<file path="src/rtl/truth_table_sweeper.sv">
// Clocked stimulus/capture stage for an N_IN-input combinational function:
// sweeps all input vectors, captures the 1-bit response and checks it against an expected table.
module truth_table_sweeper #(
    parameter int N_IN   = 2,
    parameter int SETTLE = 1
) (
    input  logic                 clk,
    input  logic                 rst_n,
    input  logic                 start,
    input  logic [2**N_IN-1:0]   exp_table,
    output logic [N_IN-1:0]      x_out,
    input  logic                 s_in,
    output logic                 busy,
    output logic                 done,
    output logic [2**N_IN-1:0]   table_out,
    output logic                 mismatch,
    output logic [N_IN-1:0]      first_bad,
    output logic [N_IN:0]        ones_count
);

    localparam int TBL = 2**N_IN;
    localparam int CW  = (SETTLE > 1) ? $clog2(SETTLE) : 1;

    typedef enum logic [1:0] {IDLE, APPLY, CHECK} state_t;

    state_t          state, state_next;
    logic [CW-1:0]   settle_cnt;
    logic [N_IN-1:0] idx;
    logic [TBL-1:0]  exp_reg;
    logic [TBL-1:0]  diff;
    logic [N_IN-1:0] bad_next;
    logic [N_IN:0]   ones_next;
    logic            sample;
    logic            last;

    assign sample = (state == APPLY) && (settle_cnt == CW'(SETTLE - 1));
    assign last   = (idx == {N_IN{1'b1}});
    assign busy   = (state != IDLE);
    assign x_out  = idx;
    assign diff   = table_out ^ exp_reg;

    always_ff @(posedge clk or negedge rst_n) begin
        if (!rst_n) state <= IDLE;
        else        state <= state_next;
    end

    always_comb begin
        state_next = state;
        case (state)
            IDLE:    if (start) state_next = APPLY;
            APPLY:   if (sample && last) state_next = CHECK;
            CHECK:   state_next = IDLE;
            default: state_next = IDLE;
        endcase
    end

    // Descending scan so the lowest differing index is the one left standing.
    always_comb begin
        bad_next  = '0;
        ones_next = '0;
        for (int i = TBL - 1; i >= 0; i--) begin
            if (diff[i]) bad_next = N_IN'(i);
        end
        for (int i = 0; i < TBL; i++) begin
            ones_next = ones_next + (N_IN+1)'(table_out[i]);
        end
    end

    always_ff @(posedge clk or negedge rst_n) begin
        if (!rst_n) begin
            settle_cnt <= '0;
            idx        <= '0;
            exp_reg    <= '0;
            table_out  <= '0;
            done       <= 1'b0;
            mismatch   <= 1'b0;
            first_bad  <= '0;
            ones_count <= '0;
        end else begin
            done <= 1'b0;
            case (state)
                IDLE: begin
                    if (start) begin
                        exp_reg    <= exp_table;
                        table_out  <= '0;
                        idx        <= '0;
                        settle_cnt <= '0;
                        mismatch   <= 1'b0;
                        first_bad  <= '0;
                        ones_count <= '0;
                    end
                end
                APPLY: begin
                    if (sample) begin
                        table_out[idx] <= s_in;
                        settle_cnt     <= '0;
                        if (!last) idx <= idx + 1'b1;
                    end else begin
                        settle_cnt <= settle_cnt + 1'b1;
                    end
                end
                CHECK: begin
                    mismatch   <= |diff;
                    first_bad  <= bad_next;
                    ones_count <= ones_next;
                    done       <= 1'b1;
                    idx        <= '0;
                end
                default: ;
            endcase
        end
    end

endmodule

</file>
<file path="config.mk">
export PLATFORM = ihp-sg13g2
export DESIGN_NAME = truth_table_sweeper
export DESIGN_NICKNAME = d
export VERILOG_FILES = /design/src/rtl/truth_table_sweeper.sv
export SDC_FILE = /design/constraint.sdc
export NUM_CORES = 1
export LEC_CHECK = 0
export BUFFER_PORTS_ARGS = -buffer_cell sg13g2_buf_2
export CAP_MARGIN = 20
export CORE_MARGIN = 24
export CORE_UTILIZATION = 40
export CTS_BUF_LIST = sg13g2_buf_8
export DETAILED_ROUTE_END_ITERATION = 6
export GPL_ROUTABILITY_DRIVEN = 0
export PLACE_DENSITY = 0.63
export SYNTH_ARGS = -nofsm -noshare
export SYNTH_HDL_FRONTEND = slang
export SYNTH_SLANG_ARGS = --single-unit
export TNS_END_PERCENT = 20
</file>
<file path="constraint.sdc">
create_clock -name clk -period 0.8 [get_ports clk]
set_input_delay 0.16 -clock clk [delete_from_list [all_inputs] [get_ports clk]]
set_output_delay 0.16 -clock clk [all_outputs]
set_load 0.01 [all_outputs]
</file>
==> flow_metrics.env, run 1 <==
export IMPL_status="finished, final reports clean"
export IMPL_core_um2=3950
export IMPL_r2r_start="state[0]$_DFFE_PN0P_"
export IMPL_setup_worst_path_start="state[1]$_DFFE_PN0P_"
export IMPL_antenna_left=0
export IMPL_drv_fanout=0
export IMPL_yosys_cell_types_count=25
export IMPL_wl_metal3_um=1290
export IMPL_globalRouteTotalUtil_pct=3.71
export IMPL_post_place_cells=130
export IMPL_power_density_nw_per_um2=1870
export IMPL_start_kind="register"
export IMPL_synth_common_cells="dfrbpq_1 (19), o21ai_1 (17), nand3_1 (8)"
export IMPL_min_path_cells=2
export IMPL_crit_slowest_cell="dfrbpq_2"
export IMPL_reg2reg_depth=5
export IMPL_netlist_area_um2=1710
export IMPL_finalHoldViolCount=0
export IMPL_rows=16
export IMPL_vias_per_cell=5.51
export IMPL_yosysMostFrequentCell="dfrbpq_1"
export IMPL_path_class="reg -> out"
export IMPL_drc_errors=0
export IMPL_slew_viol_final=0
export IMPL_worstPathCellList="buf_2, or2_1, buf_2"
export IMPL_cts_htree_levels=2
export IMPL_syn_area_per_cell_um2=18.4
export IMPL_fin_crit_sh_pct=95.9
export IMPL_grt_pass1_wl_um=5010
export IMPL_dieArea_um2=12800
export IMPL_p_leak_nw=121
export IMPL_grt_start_max_net_pins=9
export IMPL_cp_max_fo=4
export IMPL_wl_um=3200
export IMPL_root_buffer="buf_8"
export IMPL_vias=766
export IMPL_synth_top_cell_area_share_pct=54.5
export IMPL_clk_pin_slew_ns=0.03
export IMPL_worstMarginPinSlew_ns=0.159
export IMPL_clock_path_buffers=2
export IMPL_drt_metal2_wl_um=1870
export IMPL_final_cells=139
export IMPL_seq_area_frac_synth_pct=54.5
export IMPL_yosysWarnings=1
export IMPL_synth_top_cell_by_area="dfrbpq_1"
export IMPL_critical_path_most_common_cell="buf_2"
export IMPL_netlist_instances=93
export IMPL_slowest_delay_ns=0.19
export IMPL_diodes=0
export IMPL_antenna_found_initial=0
export IMPL_portBuffers=21
export IMPL_peakVddDrop_v=0.0141
export IMPL_critPathTopFamily="flip-flops"
export IMPL_routedWlPerCell_um=23.1
export IMPL_hpwlAfterDp_um=2530
export IMPL_critical_path_depth=3
export IMPL_drt_first_iter_violations=48
export IMPL_layout_nets=148
export IMPL_synthTopCellsByArea="dfrbpq_1 (55%), o21ai_1 (9.0%), mux2_1 (4.3%)"
export IMPL_worstHoldStart="exp_table[0]"
export IMPL_period_minus_slack_ns=0.767
export IMPL_worstHoldPathType="in -> reg"
export IMPL_overflow=0
export IMPL_synth_net_count=101
export IMPL_numCtsBuffers=5
export IMPL_setup_viol=0
export IMPL_drive_gt1_share_pct=31.7
export IMPL_fin_skew_ns=0.00287
export IMPL_utilization_pct=55.4
export IMPL_die_w_um=113
export IMPL_pin_count=22
export IMPL_area_growth_syn_to_layout_pct=28.2
export IMPL_end_kind="output port"
export IMPL_die_y_um=113
export IMPL_cts_sinks=19
export IMPL_grt_pass1_vias=774
export IMPL_start_util_pct=43.2
export IMPL_crit_buf_inv=2
export IMPL_wl_metal4_um=39
export IMPL_relSlewSlack_pct=93.7
export IMPL_ys_flop_type="dfrbpq_1"
export IMPL_maxCapViolations=0
export IMPL_rsz0062_at_grt="yes"
export IMPL_r2r_setup_slack_ns=0.04
export IMPL_worstPathRequired_ns=0.64
export IMPL_firstDrtPassIters=3
export IMPL_num_tap_cells=0
export IMPL_synth_seq_cells=19
export IMPL_cp_data_arrival_time_ns=0.61
export IMPL_cts_tree="built"
export IMPL_fmax_ghz=1.30
export IMPL_worstSkewPairLatency_ns=0.14
==> where the power goes <==
part           switching (mW)  internal [mW]  total (mW)
clock network           0.246          0.463       0.709
logic                   0.660          0.687        1.35
registers               0.221           1.82        2.04
==> metal layers <==
metal	track usage, %	vias to the layer above	part of all wire [%]
Metal5	0	-	0
Metal4	0	0	1.2
Metal3	5.40	6	40
Metal2	10.0	322	58
Metal1	-	438	-
==> worst paths after layout <==
kind,to
worst max-delay path,busy
worst min-delay path,exp_reg[0]$_DFFE_PN0P_
worst max register to register,x_out[0]$_DFFE_PN0P_
worst min register to register,first_bad[1]$_DFFE_PN0P_
max in group asynchronous,first_bad[1]$_DFFE_PN0P_
min in group asynchronous,table_out[2]$_DFFE_PN0P_
==> metrics by stage <==
step                cell area, um^2  hold WS, ns  power (mW)  setup slack [ns]  TNS [ns]
floorplan                      1710        0.257        2.82            0.0584         0
global route                   2190        0.203        4.36          -0.00672   -0.0129
CTS                            2160        0.202        4.07            0.0172         0
detailed placement             2010        0.280        3.30            0.0128         0
finish                         2190        0.208        4.09            0.0329         0
global placement               2010        0.279        3.26            0.0444         0
==> logic make-up after synthesis <==
family / Yosys count / synth area share, %
muxes: 4 / 4.25
and+or+nand+nor: 33 / 18.9
DFF: 19 / 54.5
xor gates and xnor gates: 8 / 6.80
AOI/OAI and AO/OA: 22 / 12.0
buffers and inverters: 7 / 3.51
==> what timing repair did <==
action	in CTS	in global routing
hold buffers	0	0
pin swaps	0	2
endpoints found under the setup margin	1	13
setup buffers	3	1
resized for setup	4	6
==> cell type report <==
class | instances | area, um^2
clock buffers | 5 | 118
repair buffers | 43 | 372
inverters | 4 | 21.8
multi-input cells | 67 | 733
flip-flops and latches | 19 | 938
clock inverters | 1 | 5.44
fillers | 233 | 1760
==> placed cells by master (no fill, tap or decap), types with 2 or more instances in the layout <==
master and instances:
xnor2_1 4, and2_1 2, a21oi_1 3, nor3_1 4
buf_8 5, buf_1 13, xor2_1 4, or2_1 4
dfrbpq_1 15, nand3_1 8, inv_1 5, nand2b_2 2
mux2_1 4, or3_1 2, buf_2 29, nand4_1 4
o21ai_1 17, dfrbpq_2 4
==> worst register-to-register path, stage by stage, from the launching register on <==
cell	delay [ns]
dfrbpq_2	0.19
buf_2	0.08
buf_2	0.08
nor3_1	0.13
o21ai_1	0.11
o21ai_1	0.04
(Power assumes the default switching activity.)
==> run 2: changes to the inputs <==
- CORE_MARGIN: 24 -> not set
==> run 2 against run 1 <==
Against the previous run:
- sequential share of layout area about the same
- cell count shrank 5.0%
- worst hold slack improved by 0.0026 ns
- clock power shrank 1%
- clock skew decreased by 0.0017 ns
- flip-flop and latch count stayed put
- critical path depth did not move
- setup slack improved by 0.0015 ns
- clock-buffer cell count is the same
- largest power group unchanged
==> flow_metrics.env, run 2 (synthesis results as in run 1) <==
export IMPL_status="finished, final reports clean"
export IMPL_grt_start_max_net_pins=9
export IMPL_critPathTopFamily="flip-flops"
export IMPL_cp_max_fo=4
export IMPL_layout_nets=141
export IMPL_core_um2=3920
export IMPL_clk_pin_slew_ns=0.02
export IMPL_cts_htree_levels=2
export IMPL_min_path_cells=2
export IMPL_area_growth_syn_to_layout_pct=28.6
export IMPL_mostFrequentLayoutCells="buf_2 (25), o21ai_1 (17), dfrbpq_1 (13)"
export IMPL_cp_data_arrival_time_ns=0.61
export IMPL_routedWlPerCell_um=22.8
export IMPL_worstPathCellList="buf_2, or2_1, buf_2"
export IMPL_period_minus_slack_ns=0.766
export IMPL_fin_crit_sh_pct=95.7
export IMPL_antenna_left=0
export IMPL_crit_slowest_cell="dfrbpq_2"
export IMPL_hpwlAfterDp_um=2350
export IMPL_worstSkewPairLatency_ns=0.14
export IMPL_die_y_um=100
export IMPL_relSlewSlack_pct=94.1
export IMPL_clock_path_buffers=2
export IMPL_rsz0062_at_grt="yes"
export IMPL_grt_pass1_vias=820
export IMPL_vias_per_cell=5.83
export IMPL_tns_ns=0
export IMPL_overflow=0
export IMPL_worstPathRequired_ns=0.64
export IMPL_mostFrequentLayoutCell="buf_2"
export IMPL_seqPwrFrac_pct=49.8
export IMPL_power_density_nw_per_um2=1880
export IMPL_setup_viol=0
export IMPL_p_leak_nw=122
export IMPL_critical_path_depth=3
export IMPL_clockPowerShare_pct=16.9
export IMPL_antenna_found_initial=0
export IMPL_start_util_pct=43.6
export IMPL_utilization_pct=56.0
export IMPL_globalRouteTotalUtil_pct=4.67
export IMPL_slew_viol_final=0
export IMPL_drt_first_iter_violations=46
export IMPL_dieArea_um2=10100
export IMPL_end_kind="output port"
export IMPL_grt_pass1_wl_um=4910
export IMPL_maxCapViolations=0
export IMPL_critical_path_most_common_cell="buf_2"
export IMPL_wl_um=3000
export IMPL_crit_buf_inv=2
export IMPL_peakVddDrop_v=0.0292
export IMPL_drv_fanout=0
export IMPL_path_class="reg -> out"
export IMPL_portBuffers=21
export IMPL_reg2reg_depth=3
export IMPL_vias=769
export IMPL_worstMarginPinSlew_ns=0.147
export IMPL_drc_errors=0
export IMPL_finalHoldViolCount=0
export IMPL_p_comb_share_pct=33.3
export IMPL_cts_tree="built"
export IMPL_rows=16
export IMPL_p_sw_mw=1.11
export IMPL_drive_gt1_share_pct=35.6
export IMPL_root_buffer="buf_8"
export IMPL_swShare_pct=26.9
export IMPL_start_kind="register"
export IMPL_intPower_mw=3.02
export IMPL_cts_sinks=19
export IMPL_num_tap_cells=0
export IMPL_diodes=0
export IMPL_numCtsBuffers=5
export IMPL_slowest_delay_ns=0.19
export IMPL_fin_skew_ns=0.00118
export IMPL_firstDrtPassIters=4
export IMPL_worstHoldPathType="in -> reg"
export IMPL_fmax_ghz=1.31
export IMPL_pin_count=22
export IMPL_die_w_um=100
-- run 2: power by group through the flow --
stage                     sequential, mW  combinational, mW  clock (mW)
final                               2.06               1.38       0.699
after global routing                2.10               1.53       0.763
after CTS                           2.03               1.30       0.719
after detailed placement            2.05               1.27           0
after global placement              2.04               1.23           0
after floorplan                     2.06              0.759           0
-- run 2: layout make-up --
cell class                      instances  area, um^2
Fill cell                             216        1720
Sequential cell                        19         942
Multi-Input combinational cell         67         738
Timing Repair Buffer                   36         370
Clock buffer                            5         118
Inverter                                4        21.8
Clock inverter                          1        5.44
-- run 2: metrics by stage --
stage | setup slack, ns | area, um^2 | cells | hold slack [ns] | total power, mW
global route | -0.00735 | 2200 | 132 | 0.207 | 4.39
detailed placement | 0.00841 | 2000 | 125 | 0.280 | 3.32
floorplan | 0.0584 | 1710 | 93 | 0.257 | 2.82
global placement | 0.0244 | 2000 | 125 | 0.277 | 3.27
finish | 0.0343 | 2200 | 132 | 0.211 | 4.13
CTS | 0.00531 | 2140 | 132 | 0.208 | 4.05
-- run 2: what timing repair did --
| item | CTS | global route |
|---|---|---|
| pin swaps | 0 | 5 |
| hold buffers | 0 | 0 |
| hold endpoints to repair | 0 | 0 |
| setup buffers | 1 | 0 |
| setup endpoints to repair | 1 | 18 |
| gates resized for setup | 2 | 13 |
-- run 2: layer usage --
layer   part of all wire, %  wire length, um  GRT usage [%]
Metal4                 0.23                7              0
Metal5                    0                0              0
Metal2                   58             1740           12.4
Metal3                   42             1260           6.97
-- run 2: path summary, 6_finish.rpt --
kind | start | to | slack [ns]
min reg2reg | ones_count[0]$_DFFE_PN0P_ | ones_count[0]$_DFFE_PN0P_ | 0.28
max in group asynchronous | rst_n | ones_count[1]$_DFFE_PN0P_ | 0.36
min in group asynchronous | rst_n | table_out[0]$_DFFE_PN0P_ | 0.25
min | exp_table[1] | exp_reg[1]$_DFFE_PN0P_ | 0.21
max reg2reg | state[0]$_DFFE_PN0P_ | exp_reg[2]$_DFFE_PN0P_ | 0.05
max | state[1]$_DFFE_PN0P_ | busy | 0.03
==> run 3: changes to the inputs <==
- CORE_MARGIN: not set -> 22
- SKIP_LAST_GASP: not set -> 1
==> run 3 against run 2 <==
Against the previous run:
- clock-buffer cell count is the same
- combinational power shrank 9%
- register-to-register slack lost 0.03 ns
- flip-flop and latch count is the same
- clock power grew 2%
- routed wire length grew 4.1%
- final area shrank 3.1%
- maximum frequency shrank 1.4%
- sequential share of layout area grew 1.2 points
- via count shrank 1.8%
- utilization shrank 4.9 points
- cell count grew 2.3%
- highest routed layer unchanged
==> flow_metrics.env, run 3 (synthesis results as in run 1) <==
export IMPL_status="finished, final reports clean"
export IMPL_area_growth_syn_to_layout_pct=24.7
export IMPL_worstPathCellList="buf_1, nand2b_1, nor3_1, o21ai_1"
export IMPL_routedWlPerCell_um=23.2
export IMPL_tns_ns=0
export IMPL_grt_start_max_net_pins=9
export IMPL_post_place_cells=127
export IMPL_antenna_left=0
export IMPL_crit_slowest_cell="dfrbpq_2"
export IMPL_globalRouteTotalUtil_pct=3.97
export IMPL_rsz0062_at_grt="yes"
export IMPL_worstHoldPathType="in -> reg"
export IMPL_cts_sinks=19
export IMPL_vias=755
export IMPL_start_util_pct=41.0
export IMPL_die_y_um=109
export IMPL_slew_viol_final=0
export IMPL_mostFrequentLayoutCells="buf_2 (25), o21ai_1 (17), dfrbpq_1 (15)"
export IMPL_layout_nets=144
export IMPL_cp_data_arrival_time_ns=0.80
export IMPL_worstPathRequired_ns=0.82
export IMPL_dieArea_um2=12000
export IMPL_num_tap_cells=0
export IMPL_cp_max_fo=5
export IMPL_vias_per_cell=5.59
export IMPL_clk_pin_slew_ns=0.03
export IMPL_maxCapViolations=0
export IMPL_whs_ns=0.208
export IMPL_drc_errors=0
export IMPL_setup_viol=0
export IMPL_drt_first_iter_violations=45
export IMPL_final_cells=135
export IMPL_fmax_ghz=1.29
export IMPL_postCtsHoldBufs=0
export IMPL_worstMarginPinSlew_ns=0.160
export IMPL_wl_um=3130
export IMPL_fin_skew_ns=0.00266
export IMPL_worstSkewPairLatency_ns=0.14
export IMPL_die_w_um=109
export IMPL_peakVddDrop_v=0.0218
export IMPL_design_area_um2=2130
export IMPL_clock_path_buffers=2
export IMPL_cts_htree_levels=2
export IMPL_path_class="reg -> reg"
export IMPL_relSlewSlack_pct=93.6
export IMPL_finalHoldViolCount=0
export IMPL_drive_gt1_share_pct=27.4
export IMPL_power_density_nw_per_um2=1880
export IMPL_setup_slack_ns=0.0235
export IMPL_rows=17
export IMPL_pin_count=22
export IMPL_firstDrtPassIters=4
export IMPL_grt_pass1_vias=769
export IMPL_mostFrequentLayoutCell="buf_2"
export IMPL_root_buffer="buf_8"
export IMPL_cts_tree="built"
export IMPL_diodes=0
export IMPL_hpwlAfterDp_um=2460
export IMPL_utilization_pct=51.1
export IMPL_end_kind="register"
export IMPL_fin_crit_sh_pct=97.1
export IMPL_grt_pass1_wl_um=4950
export IMPL_drv_fanout=0
export IMPL_start_kind="register"
export IMPL_period_minus_slack_ns=0.777
export IMPL_post_dp_cell_area_um2=1980
export IMPL_slowest_delay_ns=0.19
export IMPL_power_mw=3.99
export IMPL_p_leak_nw=137
export IMPL_numCtsBuffers=5
export IMPL_core_um2=4160
export IMPL_antenna_found_initial=0
export IMPL_pre_cts_ws_ns=0.0193
export IMPL_overflow=0
export IMPL_portBuffers=21
## run 3: cell count changes in the layout (fill, tap and decap cells not counted), sizes merged
| cell | previous run | this run |
|---|---|---|
| buf | 41 | 44 |
## run 3: power by group
| group | total (mW) | switching (mW) | internal (mW) |
|---|---|---|---|
| clock network | 0.714 | 0.250 | 0.463 |
| logic | 1.25 | 0.622 | 0.628 |
| registers | 2.03 | 0.218 | 1.81 |
## run 3: repair_timing
| action | CTS | global route |
|---|---|---|
| gates resized for setup | 4 | 2 |
| endpoints found under the setup margin | 1 | 12 |
| setup buffers | 2 | 0 |
| hold endpoints to repair | 0 | 0 |
| pin swaps | 0 | 1 |
## run 3: worst paths after layout
kind	start	end	slack (ns)	cells after the start
max in group asynchronous	rst_n	ones_count[0]$_DFFE_PN0P_	0.38	2
worst min-delay path	exp_table[2]	exp_reg[2]$_DFFE_PN0P_	0.21	2
worst max-delay path	state[1]$_DFFE_PN0P_	table_out[3]$_DFFE_PN0P_	0.02	4
min in group asynchronous	rst_n	table_out[1]$_DFFE_PN0P_	0.22	1
worst min register to register	mismatch$_DFFE_PN0P_	mismatch$_DFFE_PN0P_	0.28	2
worst max register to register	state[1]$_DFFE_PN0P_	table_out[3]$_DFFE_PN0P_	0.02	4
## run 3: worst max-delay path, delay by kind of cell, from the launching register on
kind                   cells  cell delay (ns)
AND/OR/NAND/NOR            2             0.30
flip-flops                 1             0.19
AO/OA/AOI/OAI              1             0.09
buffers and inverters      1             0.08
## run 3: metal layers
metal	wire length, um	GRT usage [%]	vias up
Metal1	-	-	430
Metal2	1830	11.0	317
Metal3	1280	5.62	8
Metal4	21	0	0
Metal5	0	0	-
## run 3: area by class of cell
| type | instances | area (um^2) |
|---|---|---|
| inverter | 4 | 21.8 |
| clock inverter | 1 | 5.44 |
| fill | 251 | 2040 |
| clock buffer | 5 | 118 |
| multi-input combinational | 67 | 717 |
| timing repair buffer | 39 | 328 |
| sequential | 19 | 938 |
